## src/rtl/motor_pkg.sv

```systemverilog
// Shared types, constants and decode helpers for the two-channel motor PWM driver.
package motor_pkg;

  localparam int DUTY_W = 4;

  typedef enum logic [1:0] {
    ST_STOP    = 2'd0,
    ST_RUN_FWD = 2'd1,
    ST_RUN_REV = 2'd2,
    ST_COAST   = 2'd3
  } chan_state_t;

  typedef enum logic [1:0] {
    DIR_STOP = 2'd0,
    DIR_FWD  = 2'd1,
    DIR_REV  = 2'd2
  } dir_t;

  function automatic dir_t decode_dir(input logic a, input logic b);
    dir_t d;
    case ({a, b})
      2'b10:   d = DIR_FWD;
      2'b01:   d = DIR_REV;
      default: d = DIR_STOP;
    endcase
    return d;
  endfunction

  function automatic chan_state_t run_state(input dir_t d);
    chan_state_t s;
    case (d)
      DIR_FWD: s = ST_RUN_FWD;
      DIR_REV: s = ST_RUN_REV;
      default: s = ST_STOP;
    endcase
    return s;
  endfunction

endpackage

```

## src/rtl/motor_pwm_driver_if.sv

```systemverilog
// Command and gate-drive bundle between a motion controller and the PWM driver.
interface motor_pwm_driver_if;
  import motor_pkg::*;

  logic              m1_a;
  logic              m1_b;
  logic              m2_a;
  logic              m2_b;
  logic [DUTY_W-1:0] dc1;
  logic [DUTY_W-1:0] dc2;
  logic              m1_in1;
  logic              m1_in2;
  logic              m2_in1;
  logic              m2_in2;
  logic              period_start;

  modport master (
    output m1_a, m1_b, m2_a, m2_b, dc1, dc2,
    input  m1_in1, m1_in2, m2_in1, m2_in2, period_start
  );

  modport slave (
    input  m1_a, m1_b, m2_a, m2_b, dc1, dc2,
    output m1_in1, m1_in2, m2_in1, m2_in2, period_start
  );

endinterface

```

## src/rtl/motor_pwm_channel.sv

```systemverilog
// One H-bridge channel: samples its request at each period boundary, coasts on
// direction reversal, and drives registered gate outputs from the shared phase.
module motor_pwm_channel
  import motor_pkg::*;
#(
  parameter int DEADTIME = 2
) (
  input  logic              clk_50M,
  input  logic              rst_n,
  input  logic              boundary,
  input  logic [DUTY_W-1:0] phase,
  input  logic              dir_a,
  input  logic              dir_b,
  input  logic [DUTY_W-1:0] duty,
  output logic              in1,
  output logic              in2
);

  dir_t              req_s;
  chan_state_t       state_r;
  logic [3:0]        dead_r;
  logic [DUTY_W-1:0] duty_r;
  logic              in1_r;
  logic              in2_r;

  assign req_s = decode_dir(dir_a, dir_b);
  assign in1   = in1_r;
  assign in2   = in2_r;

  // Channel FSM with dead-time counter, sampled duty and gate registers.
  always_ff @(posedge clk_50M or negedge rst_n) begin
    if (!rst_n) begin
      state_r <= ST_STOP;
      dead_r  <= 4'd0;
      duty_r  <= {DUTY_W{1'b0}};
      in1_r   <= 1'b0;
      in2_r   <= 1'b0;
    end else begin
      // Gates derive from the state only, so in1/in2 can never both be high.
      in1_r <= (state_r == ST_RUN_FWD) && (phase < duty_r);
      in2_r <= (state_r == ST_RUN_REV) && (phase < duty_r);
      if (boundary) begin
        // During COAST duty_r doubles as the pending duty; the pending
        // direction is simply the latest sampled request.
        duty_r <= duty;
        case (state_r)
          ST_STOP: begin
            state_r <= run_state(req_s);
          end
          ST_RUN_FWD: begin
            if (req_s == DIR_REV) begin
              state_r <= ST_COAST;
              dead_r  <= 4'(DEADTIME);
            end else begin
              state_r <= run_state(req_s);
            end
          end
          ST_RUN_REV: begin
            if (req_s == DIR_FWD) begin
              state_r <= ST_COAST;
              dead_r  <= 4'(DEADTIME);
            end else begin
              state_r <= run_state(req_s);
            end
          end
          ST_COAST: begin
            if (dead_r > 4'd1) begin
              dead_r <= dead_r - 4'd1;
            end else begin
              dead_r  <= 4'd0;
              state_r <= run_state(req_s);
            end
          end
          default: begin
            state_r <= ST_STOP;
            dead_r  <= 4'd0;
          end
        endcase
      end
    end
  end

endmodule

```

## src/rtl/motor_pwm_driver.sv

```systemverilog
// Dual H-bridge PWM driver: shared prescaler and 16-step phase counter feeding
// two independent motor channels.
module motor_pwm_driver
  import motor_pkg::*;
#(
  parameter int PRESCALE = 49,
  parameter int DEADTIME = 2
) (
  input  logic              clk_50M,
  input  logic              rst_n,
  motor_pwm_driver_if.slave bus
);

  localparam int PW = (PRESCALE > 0) ? $clog2(PRESCALE + 1) : 1;

  logic [PW-1:0]     presc_r;
  logic [DUTY_W-1:0] phase_r;
  logic              period_start_r;
  logic              step_s;
  logic              boundary_s;

  assign step_s           = (presc_r == PW'(PRESCALE));
  assign boundary_s       = step_s && (phase_r == {DUTY_W{1'b1}});
  assign bus.period_start = period_start_r;

  // Prescaler, phase counter and period-start pulse.
  always_ff @(posedge clk_50M or negedge rst_n) begin
    if (!rst_n) begin
      presc_r        <= {PW{1'b0}};
      phase_r        <= {DUTY_W{1'b0}};
      period_start_r <= 1'b0;
    end else begin
      presc_r        <= step_s ? {PW{1'b0}} : presc_r + PW'(1);
      period_start_r <= boundary_s;
      if (step_s) begin
        phase_r <= phase_r + {{(DUTY_W-1){1'b0}}, 1'b1};
      end
    end
  end

  motor_pwm_channel #(.DEADTIME(DEADTIME)) u_ch1 (
    .clk_50M  (clk_50M),
    .rst_n    (rst_n),
    .boundary (boundary_s),
    .phase    (phase_r),
    .dir_a    (bus.m1_a),
    .dir_b    (bus.m1_b),
    .duty     (bus.dc1),
    .in1      (bus.m1_in1),
    .in2      (bus.m1_in2)
  );

  motor_pwm_channel #(.DEADTIME(DEADTIME)) u_ch2 (
    .clk_50M  (clk_50M),
    .rst_n    (rst_n),
    .boundary (boundary_s),
    .phase    (phase_r),
    .dir_a    (bus.m2_a),
    .dir_b    (bus.m2_b),
    .duty     (bus.dc2),
    .in1      (bus.m2_in1),
    .in2      (bus.m2_in2)
  );

endmodule

```

## src/flat_wrapper.sv

```systemverilog
// flat-port wrapper written by rule: the top's interface ports become plain ports
module motor_pwm_driver_flat import motor_pkg::*;
#(
  parameter int PRESCALE = 49,
  parameter int DEADTIME = 2
)
  (clk_50M, rst_n, bus_m1_a, bus_m1_b, bus_m2_a, bus_m2_b, bus_dc1, bus_dc2, bus_m1_in1, bus_m1_in2, bus_m2_in1, bus_m2_in2, bus_period_start);
  motor_pwm_driver_if bus_i ();
  input  logic clk_50M;
  input  logic rst_n;
  input wire logic [$bits(bus_i.m1_a)-1:0] bus_m1_a;
  input wire logic [$bits(bus_i.m1_b)-1:0] bus_m1_b;
  input wire logic [$bits(bus_i.m2_a)-1:0] bus_m2_a;
  input wire logic [$bits(bus_i.m2_b)-1:0] bus_m2_b;
  input wire logic [$bits(bus_i.dc1)-1:0] bus_dc1;
  input wire logic [$bits(bus_i.dc2)-1:0] bus_dc2;
  output wire logic [$bits(bus_i.m1_in1)-1:0] bus_m1_in1;
  output wire logic [$bits(bus_i.m1_in2)-1:0] bus_m1_in2;
  output wire logic [$bits(bus_i.m2_in1)-1:0] bus_m2_in1;
  output wire logic [$bits(bus_i.m2_in2)-1:0] bus_m2_in2;
  output wire logic [$bits(bus_i.period_start)-1:0] bus_period_start;
  assign bus_i.m1_a = bus_m1_a;
  assign bus_i.m1_b = bus_m1_b;
  assign bus_i.m2_a = bus_m2_a;
  assign bus_i.m2_b = bus_m2_b;
  assign bus_i.dc1 = bus_dc1;
  assign bus_i.dc2 = bus_dc2;
  assign bus_m1_in1 = bus_i.m1_in1;
  assign bus_m1_in2 = bus_i.m1_in2;
  assign bus_m2_in1 = bus_i.m2_in1;
  assign bus_m2_in2 = bus_i.m2_in2;
  assign bus_period_start = bus_i.period_start;
  motor_pwm_driver #(.PRESCALE(PRESCALE), .DEADTIME(DEADTIME)) u_core (.clk_50M(clk_50M), .rst_n(rst_n), .bus(bus_i));
endmodule
```

## config.mk

```make
export PLATFORM = asap7
export DESIGN_NAME = motor_pwm_driver_flat
export DESIGN_NICKNAME = d
export VERILOG_FILES = /design/src/rtl/motor_pkg.sv /design/src/rtl/motor_pwm_driver_if.sv /design/src/rtl/motor_pwm_channel.sv /design/src/rtl/motor_pwm_driver.sv /design/src/flat_wrapper.sv
export SDC_FILE = /design/constraint.sdc
export NUM_CORES = 1
export LEC_CHECK = 0
export BUFFER_PORTS_ARGS = -buffer_cell BUFx2_ASAP7_75t_R
export CAP_MARGIN = 5
export CORE_AREA = 2.5 2.5 12.5 12.7
export CORNER = WC
export DETAILED_ROUTE_END_ITERATION = 10
export DIE_AREA = 0 0 15 15.2
export GPL_TIMING_DRIVEN = 0
export MAX_ROUTING_LAYER = M5
export PLACE_DENSITY_LB_ADDON = 0.05
export SYNTH_ARGS = -nofsm -noshare
export SYNTH_HDL_FRONTEND = slang
export SYNTH_HIERARCHICAL = 1
export SYNTH_MINIMUM_KEEP_SIZE = 0
export SYNTH_SLANG_ARGS = --single-unit
```

## constraint.sdc

```tcl
# times in ps, capacitances in fF
create_clock -name clk_50M -period 1138 [get_ports clk_50M]
set_input_delay 170.7 -clock clk_50M [delete_from_list [all_inputs] [get_ports clk_50M]]
set_output_delay 170.7 -clock clk_50M [all_outputs]
set_load 1 [all_outputs]
```

=== Word level (Yosys, flattened, before mapping) ===
Index checks and enable logic that the tools add are counted.

* Output and inout port bits: 5
* Register bits after elaboration: 35
* Logic and storage cells: 81
* Bits of input ports: 14

* Magnitude comparators: 4
* Eq/ne operators: 22
* Muxes and demuxes: 25
* $add $sub $neg: 4
* Reductions and logical operators: 13

{| class="wikitable"
|+ Operators with widths
! cell !! number
|-
| $mux W4 || 6
|-
| $pmux W4 S3 || 2
|-
| $eq A2 B2 Y1 const B || 8
|-
| $mux W2 || 8
|-
| $pmux W2 S2 || 4
|-
| $pmux W2 S4 || 2
|-
| $eq A2 B1 Y1 const B || 6
|-
| $gt A4 B1 Y1 const B || 2
|-
| $lt A4 B4 Y1 || 2
|-
| $ne A2 B1 Y1 const B || 4
|-
| $reduce_and A4 Y1 || 2
|-
| $sub A4 B1 Y4 const B || 2
|-
| $add A6 B1 Y6 const B || 1
|-
| $eq A6 B6 Y1 const B || 1
|-
| $mux W6 || 1
|-
| $reduce_bool A3 Y1 || 2
|-
| $logic_and A1 B1 Y1 || 5
|-
| $add A4 B1 Y4 const B || 1
|-
| $eq A4 B4 Y1 const B || 1
|-
| $logic_not A2 Y1 || 2
|-
| $ne A2 B2 Y1 const B || 2
|-
| $reduce_and A2 Y1 || 2
|-
| $mux W1 || 2
|}

=== Logic depth before layout (Yosys ltp) ===
Gate-level depths: netlist of the first run.

* Word-level depth: 6
* Mapped depth: 9
* Gate-level depth less buffers: 7

=== Modules after synthesis ===
Netlist of the first run, hierarchy kept.

{| class="wikitable"
|+ By module, submodules not included
! module !! cells an instance !! area each (um2) !! instances !! seq. area each (um2)
|-
| motor_pwm_channel || 77 || 10.658 || 2 || 4.549
|-
| motor_pwm_driver || 43 || 7.582 || 1 || 4.170
|}

=== Worst setup path before layout of the first run ===
No wires, ideal clock.

* Path type: register to register
* Start point: reg u_core.presc_r[0]
* End point: reg u_core.u_ch1.dead_r[2]
* Cell stages (with the launch flop): 10
* Library setup time: 40.2 ps
* Path buffers: 2
* Clock period less this slack: 547.7 ps
* Data required time: 1097.8 ps
* Slack: 590.3 ps
* Data arrival time: 507.4 ps
* Cells stage by stage: DFFASRHQNx1 -> BUFx6f -> OR4x1 -> OR4x2 -> NOR2x1 -> BUFx3 -> INVx1 -> OR4x1 -> OA21x2 -> OAI21x1

* Cells in the longest elaborated chain, start to end: 3

{| class="wikitable"
|+ RTL lines
! element !! RTL line !! text
|-
| start: declaration || motor_pwm_driver.sv:16 || <nowiki>logic [PW-1:0] presc_r;</nowiki>
|-
| start signal: assignment || motor_pwm_driver.sv:29 || <nowiki>presc_r <= {PW{1'b0}};</nowiki>
|-
| start signal: assignment || motor_pwm_driver.sv:33 || <nowiki>presc_r <= step_s ? {PW{1'b0}} : presc_r + PW'(1);</nowiki>
|-
| $eq A6 B6 Y1 || motor_pwm_driver.sv:22 || <nowiki>assign step_s = (presc_r == PW'(PRESCALE));</nowiki>
|-
| $logic_and A1 B1 Y1 || motor_pwm_driver.sv:23 || <nowiki>assign boundary_s = step_s && (phase_r == {DUTY_W{1'b1}});</nowiki>
|-
| net u_core.boundary_s || motor_pwm_driver.sv:20 || <nowiki>logic boundary_s;</nowiki>
|-
| $reduce_and A4 Y1 (no line) || n/a ||
|-
| end signal: assignment || motor_pwm_channel.sv:53 || <nowiki>dead_r <= 4'(DEADTIME);</nowiki>
|-
| end signal: assignment || motor_pwm_channel.sv:61 || <nowiki>dead_r <= 4'(DEADTIME);</nowiki>
|-
| end signal: assignment || motor_pwm_channel.sv:68 || <nowiki>dead_r <= dead_r - 4'd1;</nowiki>
|-
| end: declaration || motor_pwm_channel.sv:21 || <nowiki>logic [3:0] dead_r;</nowiki>
|}

The timed path passes the listed nets, and every way through them passes these cells.
A chain may end at the register's enable or synchronous reset.

=== Worst setup path in the final report of the first run ===
Ends and elaborated chain as after synthesis.

==> results.txt, run 1 <==
Area leader, netlist: DFFASRHQNx1
PortBufs: 18
Post-CTS Setup Inserts: 0
Total GRT Usage: 3.782%
Clock tree from TritonCTS: built
Die width: 15 µm
Hold crit path type: reg -> reg
Total wire length: 534 µm
Peak supply drop: 0.0005663 V
Clock Path Buffers: 2
Count leader, synth: DFFASRHQNx1
Period utilization: 52.12%
Die Footprint: 228.0 µm²
Yosys Warn Count: 35
Routed vias: 1,854
WL M2: 219 µm
Synth cell types: 30
Kind of critical path: reg -> reg
Num rows: 37
Post_cts resized: 0
Normalized max-slew margin: 25.12%
DR DRC count: 0
Share of the synthesized area in the top cell type: 45.91%
Reg2Reg Depth: 9
Fmax: 1686 MHz
Final Max Slew Viols: 0
Combinational share of power: 6.9%
Clock sinks: 35
Critical path data required time: 1185 ps
Status: completed
GR Overflow Total: 0
Least-Margin Pin Slew: 239.6 ps
Final non-filler cell total: 329
Avg Synthesized Cell Area: 0.1467 µm²
Hold buffers post-CTS: 0
Net Sw Frac: 29.75%
Capture point of the worst path: u_core/u_ch1/dead_r[2]$_DFFE_PN0P_
GPL Wtd Cong: 0.5910
Area Growth Syn to Fin: 19.68%
Critical R2R Capture: u_core/u_ch1/dead_r[2]$_DFFE_PN0P_
Final period demand of the worst path: 593.2 ps
Ys async rst share: 100.0%
Hold Crit Depth: 0
Top post-synthesis cells by count: DFFASRHQNx1 (35), INVx1 (21), AO21x1 (20)
Top cells by area, synth: DFFASRHQNx1 (46%), AO21x1 (6.1%), AOI211x1 (4.8%), OR3x1 (4.8%), NOR2x1 (3.3%)
CP startpoint: u_core/presc_r[0]$_DFF_PN0_
PD cells: 1144 mW/mm²
Ratio of cells with drive above 1 in the final layout: 28.63%
Final worst-path setup slack: 544.8 ps
Core area: 99.26 µm²
Internal power: 27.41 µW
IO Pins: 19
Filler Cell Count: 517
Critical path endpoint category: flop
Placement Setup Slack: 545.6 ps
M3 WL: 257 µm
Clock transition at path regs: 50 ps
DRT iter0 DRCs: 33
Number of max-cap violations: 0
Seq cells post-synth: 35
TritonCTS buffer count: 5
Worst setup SP type: flop
Routed M4 length: 24 µm
Final ANT Viol Nets: 0
Worst-Skew Late Latency: 80 ps
WL per Instance: 1.623 µm
Effective utilization at floorplan: 29.11%
Multi-input gate area: 13.21 µm²
Psw: 11.77 µW
Mapped Cells: 197
Register Area: 13.27 µm²
First-pass GRT wire length: 853 µm
Die span in y: 15.20 µm
Post-DP HPWL: 396.5 µm
Fin nets: 268
RSZ-0062 raised after global routing: no
Vias in the first global route: 1,726
Largest net degree at the start of global routing: 36
TNS Setup: 0 ps
Number of cells after detailed placement: 321
Clock group share of total power: 48.2%
Hold Vio Cnt, Final: 0
Reg2Reg Setup Slack: 545 ps
Clk root buf: BUFx2
Cell Area, Synth: 28.90 µm²
Leak Pwr: 390.4 nW
Critical Path AT: 641 ps
R2r startpoint: u_core/presc_r[0]$_DFF_PN0_
CTS H-tree lvls: 2
Register share of total power: 44.9%
Crit-path max FO: 10
Clock Skews: 9.671 ps
Via/cell ratio: 5.635
Register area share after synthesis: 45.91%
Final setup vio count: 0
Number of diodes: 0
First-pass detailed-route iteration total: 3
Commonest register cell after synthesis: DFFASRHQNx1
power groups by stage:
stage / logic (mW) / registers [mW] / clock network, mW
5_1_grt: 0.00296 / 0.0178 / 0.0206
3_5_place_dp: 0.00277 / 0.0184 / 0
4_1_cts: 0.00278 / 0.0178 / 0.0198
6_report: 0.00274 / 0.0178 / 0.0191
2_1_floorplan: 0.00136 / 0.0184 / 0
3_3_place_gp: 0.00277 / 0.0184 / 0
flip-flops by register name, summed over array words and instances, names as in the netlist:
register / flops
u_core/u_ch2/state_r: 2
u_core/u_ch1/state_r: 2
u_core/u_ch1/duty_r: 4
u_core/u_ch2/in1: 1
u_core/u_ch1/in2: 1
u_core/bus.period_start: 1
u_core/presc_r: 6
u_core/phase_r: 4
u_core/u_ch2/dead_r: 4
u_core/u_ch2/duty_r: 4
u_core/u_ch1/dead_r: 4
u_core/u_ch1/in1: 1
u_core/u_ch2/in2: 1
how the worst min path moves through the flow:
stage / end / startpoint / slack (ps)
after floorplan: u_core/presc_r[0]$_DFF_PN0_ / u_core/presc_r[0]$_DFF_PN0_ / 73
after global placement: u_core/presc_r[0]$_DFF_PN0_ / u_core/presc_r[0]$_DFF_PN0_ / 76
after detailed placement: u_core/presc_r[0]$_DFF_PN0_ / u_core/presc_r[0]$_DFF_PN0_ / 78
after CTS: u_core/presc_r[0]$_DFF_PN0_ / u_core/presc_r[0]$_DFF_PN0_ / 77
after global routing: u_core/presc_r[0]$_DFF_PN0_ / u_core/presc_r[0]$_DFF_PN0_ / 80
final: u_core/presc_r[0]$_DFF_PN0_ / u_core/presc_r[0]$_DFF_PN0_ / 77
metal layers:
| layer | part of all wire [%] | vias up | GRT usage (%) |
|---|---|---|---|
| M7 | 0 | - | - |
| M6 | 0 | 0 | - |
| M5 | 6.2 | 0 | 1.372 |
| M4 | 4.5 | 18 | 1.057 |
| M3 | 48 | 58 | 5.664 |
| M2 | 41 | 1037 | 6.106 |
| M1 | - | 741 | - |
area by class of cell:
class | instances | area share (%)
sequential | 35 | 38.36
tie | 35 | 4.427
clock inverter | 1 | 0.2108
inverter | 23 | 3.246
multi-input combinational | 127 | 38.20
buffer | 9 | 3.373
clock buffer | 7 | 2.150
tap | 74 | 6.239
timing repair buffer | 18 | 3.794
cells by family after synthesis:
| logic type | share of synthesized area (%) |
|---|---|
| other cells | 0.4541 |
| buf+inv | 7.921 |
| fa+ha+maj | 0.9082 |
| flops | 45.91 |
| xor+xnor | 3.431 |
| compound gates | 20.03 |
| simple gates | 21.34 |
metrics by stage:
step	power (mW)	utilization, %	hold slack (ps)	area (µm²)
after floorplan	0.01974	-	73.20	30.30
after global placement	0.02115	34.02	76.20	33.77
after detailed placement	0.02115	34.02	77.51	33.77
after CTS	0.04031	34.84	77.04	34.58
after global routing	0.04133	34.84	80.23	34.58
final	0.03958	34.84	76.63	34.58
cell usage in the layout, fill, tap and decap left out, types with 2 or more instances in the layout:
| master | n |
|---|---|
| AND2x2 | 8 |
| OR2x2 | 10 |
| INVx1 | 21 |
| BUFx12f | 2 |
| NOR2x1 | 11 |
| XOR2x2 | 2 |
| XNOR2x1 | 2 |
| AOI211x1 | 8 |
| OR3x1 | 16 |
| INVx5 | 2 |
| AOI21x1 | 4 |
| OA21x2 | 7 |
| XNOR2x2 | 2 |
| OAI21x1 | 5 |
| AO32x2 | 2 |
| MAJx2 | 2 |
| OR4x1 | 6 |
| AO32x1 | 4 |
| BUFx2 | 25 |
| DFFASRHQNx1 | 35 |
| BUFx3 | 4 |
| AO21x1 | 20 |
| AND3x1 | 6 |
| NAND2x1 | 8 |
| TIEHIx1 | 35 |
worst max-delay path, stage by stage (launching register included):
cell         delay (ps)
DFFASRHQNx1         110
BUFx6f               42
OR4x1                57
OR4x2                81
NOR2x1               62
BUFx3                64
INVx1                28
OR4x1                64
OA21x2               42
OAI21x1              11
Power figures use the tool's default switching activity.
==> run 2: changes to the inputs <==
- clock period: 1138 -> 510 ps (I/O delays scaled with it)
==> run 2 against run 1 <==
Compared with the run above:
- wire length rose by 1.7%
- sequential power rose by 120%
- via count rose by 1.8%
- clock-buffer cell count rose by 1
- cell count rose by 2.7%
- die area did not move
- design area rose by 3.0%
- total power rose by 120%
==> results.txt, run 2 (synthesized netlist as in run 1, its figures left out) <==
Clock Path Buffers: 2
Final ANT Viol Nets: 0
Total GRT Usage: 3.926%
Critical Path AT: 557 ps
Combinational share of power: 6.8%
Effective utilization at floorplan: 29.11%
Placement Setup Slack: -30.50 ps
Most frequent cells in the layout: DFFASRHQNx1 (35), TIEHIx1 (35), BUFx2 (32)
Register share of total power: 46.0%
DRT iter0 DRCs: 66
Crit-path max FO: 7
Via/cell ratio: 5.586
Total wire length: 543 µm
Die span in y: 15.20 µm
Critical path data required time: 557 ps
PortBufs: 18
Final Max Slew Viols: 0
Register Area: 13.27 µm²
Max reg flops: 6
Least-Margin Pin Slew: 242.5 ps
PD cells: 2415 mW/mm²
Peak supply drop: 0.0008402 V
Num rows: 37
Routed vias: 1,888
Die Footprint: 228.0 µm²
Leak Pwr: 422.8 nW
Net Sw Frac: 29.02%
Vias in the first global route: 1,838
Final worst-path setup slack: 0.1169 ps
Largest Register: u_core/presc_r
Filler Cell Count: 529
IO Pins: 19
Number of max-cap violations: 0
WL per Instance: 1.607 µm
Crit path largest cell delay: 109 ps
Critical path endpoint category: flop
Status: completed
Multi-input gate area: 13.38 µm²
Ratio of cells with drive above 1 in the final layout: 32.95%
Clock Skews: 7.748 ps
Post-DP HPWL: 396.7 µm
Clock tree from TritonCTS: built
Psw: 24.98 µW
Clock transition at path regs: 52 ps
Area Growth Syn to Fin: 23.31%
Normalized max-slew margin: 24.23%
First-pass GRT wire length: 886 µm
Hold Vio Cnt, Final: 0
DR DRC count: 0
Worst-path cell chain: BUFx6f -> OR4x1 -> OR4x2 -> NOR2x2 -> BUFx6f -> INVx4 -> OR4x1 -> OA21x2 -> OAI21x1
Period utilization: 99.98%
Final setup vio count: 0
First-pass detailed-route iteration total: 4
Worst setup SP type: flop
Fin nets: 277
Internal power: 60.67 µW
Clk root buf: BUFx2
Die width: 15 µm
Core area: 99.26 µm²
GPL Wtd Cong: 0.6015
Worst-Skew Late Latency: 79 ps
TNS Setup: 0 ps
Kind of critical path: reg -> reg
Clock sinks: 35
Clock group share of total power: 47.3%
TritonCTS buffer count: 5
Fmax: 1961 MHz
Hold crit path type: in -> reg
GR Overflow Total: 0
Number of diodes: 0
RSZ-0062 raised after global routing: yes
Slowest-stage cell, CP: DFFASRHQNx1
Largest net degree at the start of global routing: 36
CTS H-tree lvls: 2
Final period demand of the worst path: 509.9 ps
run 2: repair_timing:
action | CTS | global route
setup buffers | 9 | 0
pin swaps | 3 | 3
resized for setup | 4 | 5
hold buffers | 0 | 0
endpoints found under the setup margin | 6 | 8
run 2: critical path: cells and delay by family (launching register included):
| kind | cells | cell delay, ps |
|---|---|---|
| AOI/OAI and AO/OA | 2 | 53 |
| buffers and inverters | 3 | 83 |
| DFF | 1 | 109 |
| and+or+nand+nor | 4 | 231 |
run 2: cell type report:
cell class	count	share of cell area [%]
timing repair buffer	27	5.646
inverter	23	3.396
buffer	9	3.601
clock buffer	8	2.209
multi-input combinational	127	37.56
tap	74	6.056
sequential	35	37.23
tie	35	4.296
run 2: per-layer routing:
layer,GRT usage (%),vias up,routed length [µm]
M5,1.600,0,35
M3,5.861,53,260
M4,1.176,18,25
M1,-,759,-
M2,6.135,1058,221
M6,-,0,0
M7,-,-,0
run 2: power groups by stage:
stage	registers [mW]	clock network [mW]	logic, mW
6_report	0.0396	0.0407	0.00582
3_5_place_dp	0.0409	0	0.00585
2_1_floorplan	0.0409	0	0.00271
3_3_place_gp	0.0409	0	0.00585
4_1_cts	0.0395	0.0428	0.00588
5_1_grt	0.0395	0.0445	0.00627
run 2: path summary, 6_finish.rpt:
path	slack, ps	depth (start not counted)	end	from
max	0.1	9	u_core/u_ch2/dead_r[2]$_DFFE_PN0P_	u_core/presc_r[0]$_DFF_PN0_
min	17	2	u_core/u_ch2/duty_r[2]$_DFFE_PN0P_	bus_dc2[2]
max reg2reg	0.1	9	u_core/u_ch2/dead_r[2]$_DFFE_PN0P_	u_core/presc_r[0]$_DFF_PN0_
min reg2reg	77	0	u_core/presc_r[0]$_DFF_PN0_	u_core/presc_r[0]$_DFF_PN0_
max in group asynchronous	416	1	u_core/u_ch2/dead_r[3]$_DFFE_PN0P_	rst_n
min in group asynchronous	37	1	u_core/u_ch1/dead_r[1]$_DFFE_PN0P_	rst_n
run 2: per-stage QoR:
step           utilization (%)  area [µm²]  instances  power [mW]  hold WS (ps)
2_1_floorplan                -       30.50        229     0.04361         48.25
3_3_place_gp             34.22       33.97        321     0.04676         76.18
3_5_place_dp             34.22       33.97        321     0.04676         76.46
4_1_cts                  35.74       35.47        338     0.08820         11.38
5_1_grt                  35.90       35.63        338     0.09028         9.270
6_report                 35.90       35.63        338     0.08607         17.11
==> run 3: changes to the inputs <==
- ABC_CLOCK_PERIOD_IN_PS: default -> 510
- CELL_PAD_IN_SITES_DETAIL_PLACEMENT: default -> 1
- CELL_PAD_IN_SITES_GLOBAL_PLACEMENT: default -> 2
==> run 3 against run 2 <==
Compared with the run above:
- core utilization hardly changed
- sequential share of layout area hardly changed
- first-iteration DRC count decreased by 41%
- clock-buffer cell count fell by 3
- worst setup slack better by 11 ps
- register-to-register slack better by 11 ps
- via count rose by 3.2%
- clock power decreased by 17%
- design area hardly changed
- combinational power shrank 0.7%
- sequential power about the same
- global-route usage increased by 0.19 points
- largest power group is now sequential cells
==> results.txt, run 3 (synthesized netlist as in run 1, its figures left out) <==
PortBufs: 18
M4 GRT Util: 1.671%
Total GRT Usage: 4.114%
Placement Setup Slack: -35.24 ps
Least-Margin Pin Slew: 243.5 ps
Most frequent cells in the layout: BUFx2 (37), DFFASRHQNx1 (35), TIEHIx1 (35)
Via/cell ratio: 5.696
Final ANT Viol Nets: 0
Clock Skews: 9.685 ps
Clock transition at path regs: 60 ps
Leak Pwr: 422.9 nW
Final non-filler cell total: 342
Normalized max-slew margin: 23.90%
First-pass GRT wire length: 935 µm
Filler Cell Count: 580
Largest net degree at the start of global routing: 36
Kind of critical path: reg -> reg
WL per Instance: 1.649 µm
Slowest-stage cell, CP: DFFASRHQNx1
Most frequent CP cell: OR4x1
DR DRC count: 0
Final period demand of the worst path: 499.1 ps
Die width: 15 µm
Critical Path AT: 547 ps
Die Footprint: 228.0 µm²
Peak supply drop: 0.0009303 V
Grt M2 use: 7.268%
Min Hold Slack: 12.52 ps
GPL Wtd Cong: 0.5517
Critical path endpoint category: flop
Final Max Slew Viols: 0
Routed vias: 1,948
Largest Register: u_core/presc_r
TritonCTS buffer count: 5
GR Overflow Total: 0
Final instance area: 35.62 µm²
Clock sinks: 35
IO Pins: 19
Period utilization: 97.86%
CTS H-tree lvls: 2
Clock tree from TritonCTS: built
Status: completed
Crit-path max FO: 7
Hold crit path type: in -> reg
Final worst-path setup slack: 10.89 ps
Design Power: 79.15 µW
GRT busiest layer: M2
DRT iter0 DRCs: 39
Num rows: 37
First-pass detailed-route iteration total: 4
Leading cell type in the layout, fill and taps excluded: BUFx2
Crit path largest cell delay: 119 ps
Worst setup SP type: flop
Hold buffers post-CTS: 0
Clock Path Buffers: 2
Placed Instance Area: 33.97 µm²
Clk root buf: BUFx2
Worst-Skew Late Latency: 81 ps
Vias in the first global route: 1,869
Max reg flops: 6
Total wire length: 564 µm
Number of max-cap violations: 0
Number of diodes: 0
PD cells: 2222 mW/mm²
Post-DP HPWL: 406.2 µm
Final setup vio count: 0
Worst-path cell chain: OR4x1 -> OR4x2 -> NOR2x2 -> BUFx6f -> INVx3 -> OR4x1 -> OA21x2 -> OAI21x1
Critical path data required time: 558 ps
Ratio of cells with drive above 1 in the final layout: 33.58%
Hold Vio Cnt, Final: 0
Area Growth Syn to Fin: 23.26%
RSZ-0062 raised after global routing: yes
TNS Setup: 0 ps
Core area: 99.26 µm²
GRT M3 Usage: 5.716%
Effective utilization at floorplan: 29.11%
Die span in y: 15.20 µm
Fin nets: 281
Number of cells after detailed placement: 321
Fmax: 2004 MHz
Fin util: 35.88%
## run 3: path summary, 6_finish.rpt
kind	from	to	slack [ps]	cells after the start
max in group asynchronous	rst_n	u_core/u_ch2/in2$_DFF_PN0_	416	1
min reg2reg	u_core/u_ch2/dead_r[3]$_DFFE_PN0P_	u_core/u_ch2/dead_r[3]$_DFFE_PN0P_	90	1
max reg2reg	u_core/presc_r[4]$_DFF_PN0_	u_core/u_ch1/dead_r[2]$_DFFE_PN0P_	11	8
min	bus_dc1[1]	u_core/u_ch1/duty_r[1]$_DFFE_PN0P_	13	2
max	u_core/presc_r[4]$_DFF_PN0_	u_core/u_ch1/dead_r[2]$_DFFE_PN0P_	11	8
min in group asynchronous	rst_n	u_core/u_ch1/dead_r[2]$_DFFE_PN0P_	35	1
## run 3: report_power, final
group	switching [mW]	leakage, nW	internal [mW]	total (mW)
logic	0.00384	340	0.00161	0.00578
registers	0	74.6	0.0395	0.0395
clock network	0.0237	8.25	0.0101	0.0338
## run 3: layout make-up
| cell class | instances | area (µm²) | share of cell area (%) |
|---|---|---|---|
| repair buffers | 32 | 2.420 | 6.795 |
| clock buffers | 5 | 0.3645 | 1.023 |
| tie cells | 35 | 1.531 | 4.298 |
| clock inverters | 3 | 0.2333 | 0.6549 |
| inverters | 23 | 1.181 | 3.316 |
| well taps | 74 | 2.158 | 6.058 |
| plain buffers | 8 | 1.137 | 3.193 |
| flip-flops and latches | 35 | 13.27 | 37.25 |
| multi-input cells | 127 | 13.33 | 37.41 |
## run 3: layer usage
metal,wire length (µm),part of all wire (%)
M2,248,44
M3,255,45
M4,44,7.8
M5,14,2.5
M6,0,0
M7,0,0
## run 3: worst max-delay path, delay by kind of cell (launching register included)
kind	cells	cell delay [ps]
buf+inv	2	46
simple gates	4	245
compound gates	2	54
flops	1	119
## run 3: timing repair
action	4_1_cts	5_1_grt
setup buffers	12	2
pin swaps	5	2
resized for setup	5	1
setup endpoints to repair	8	8
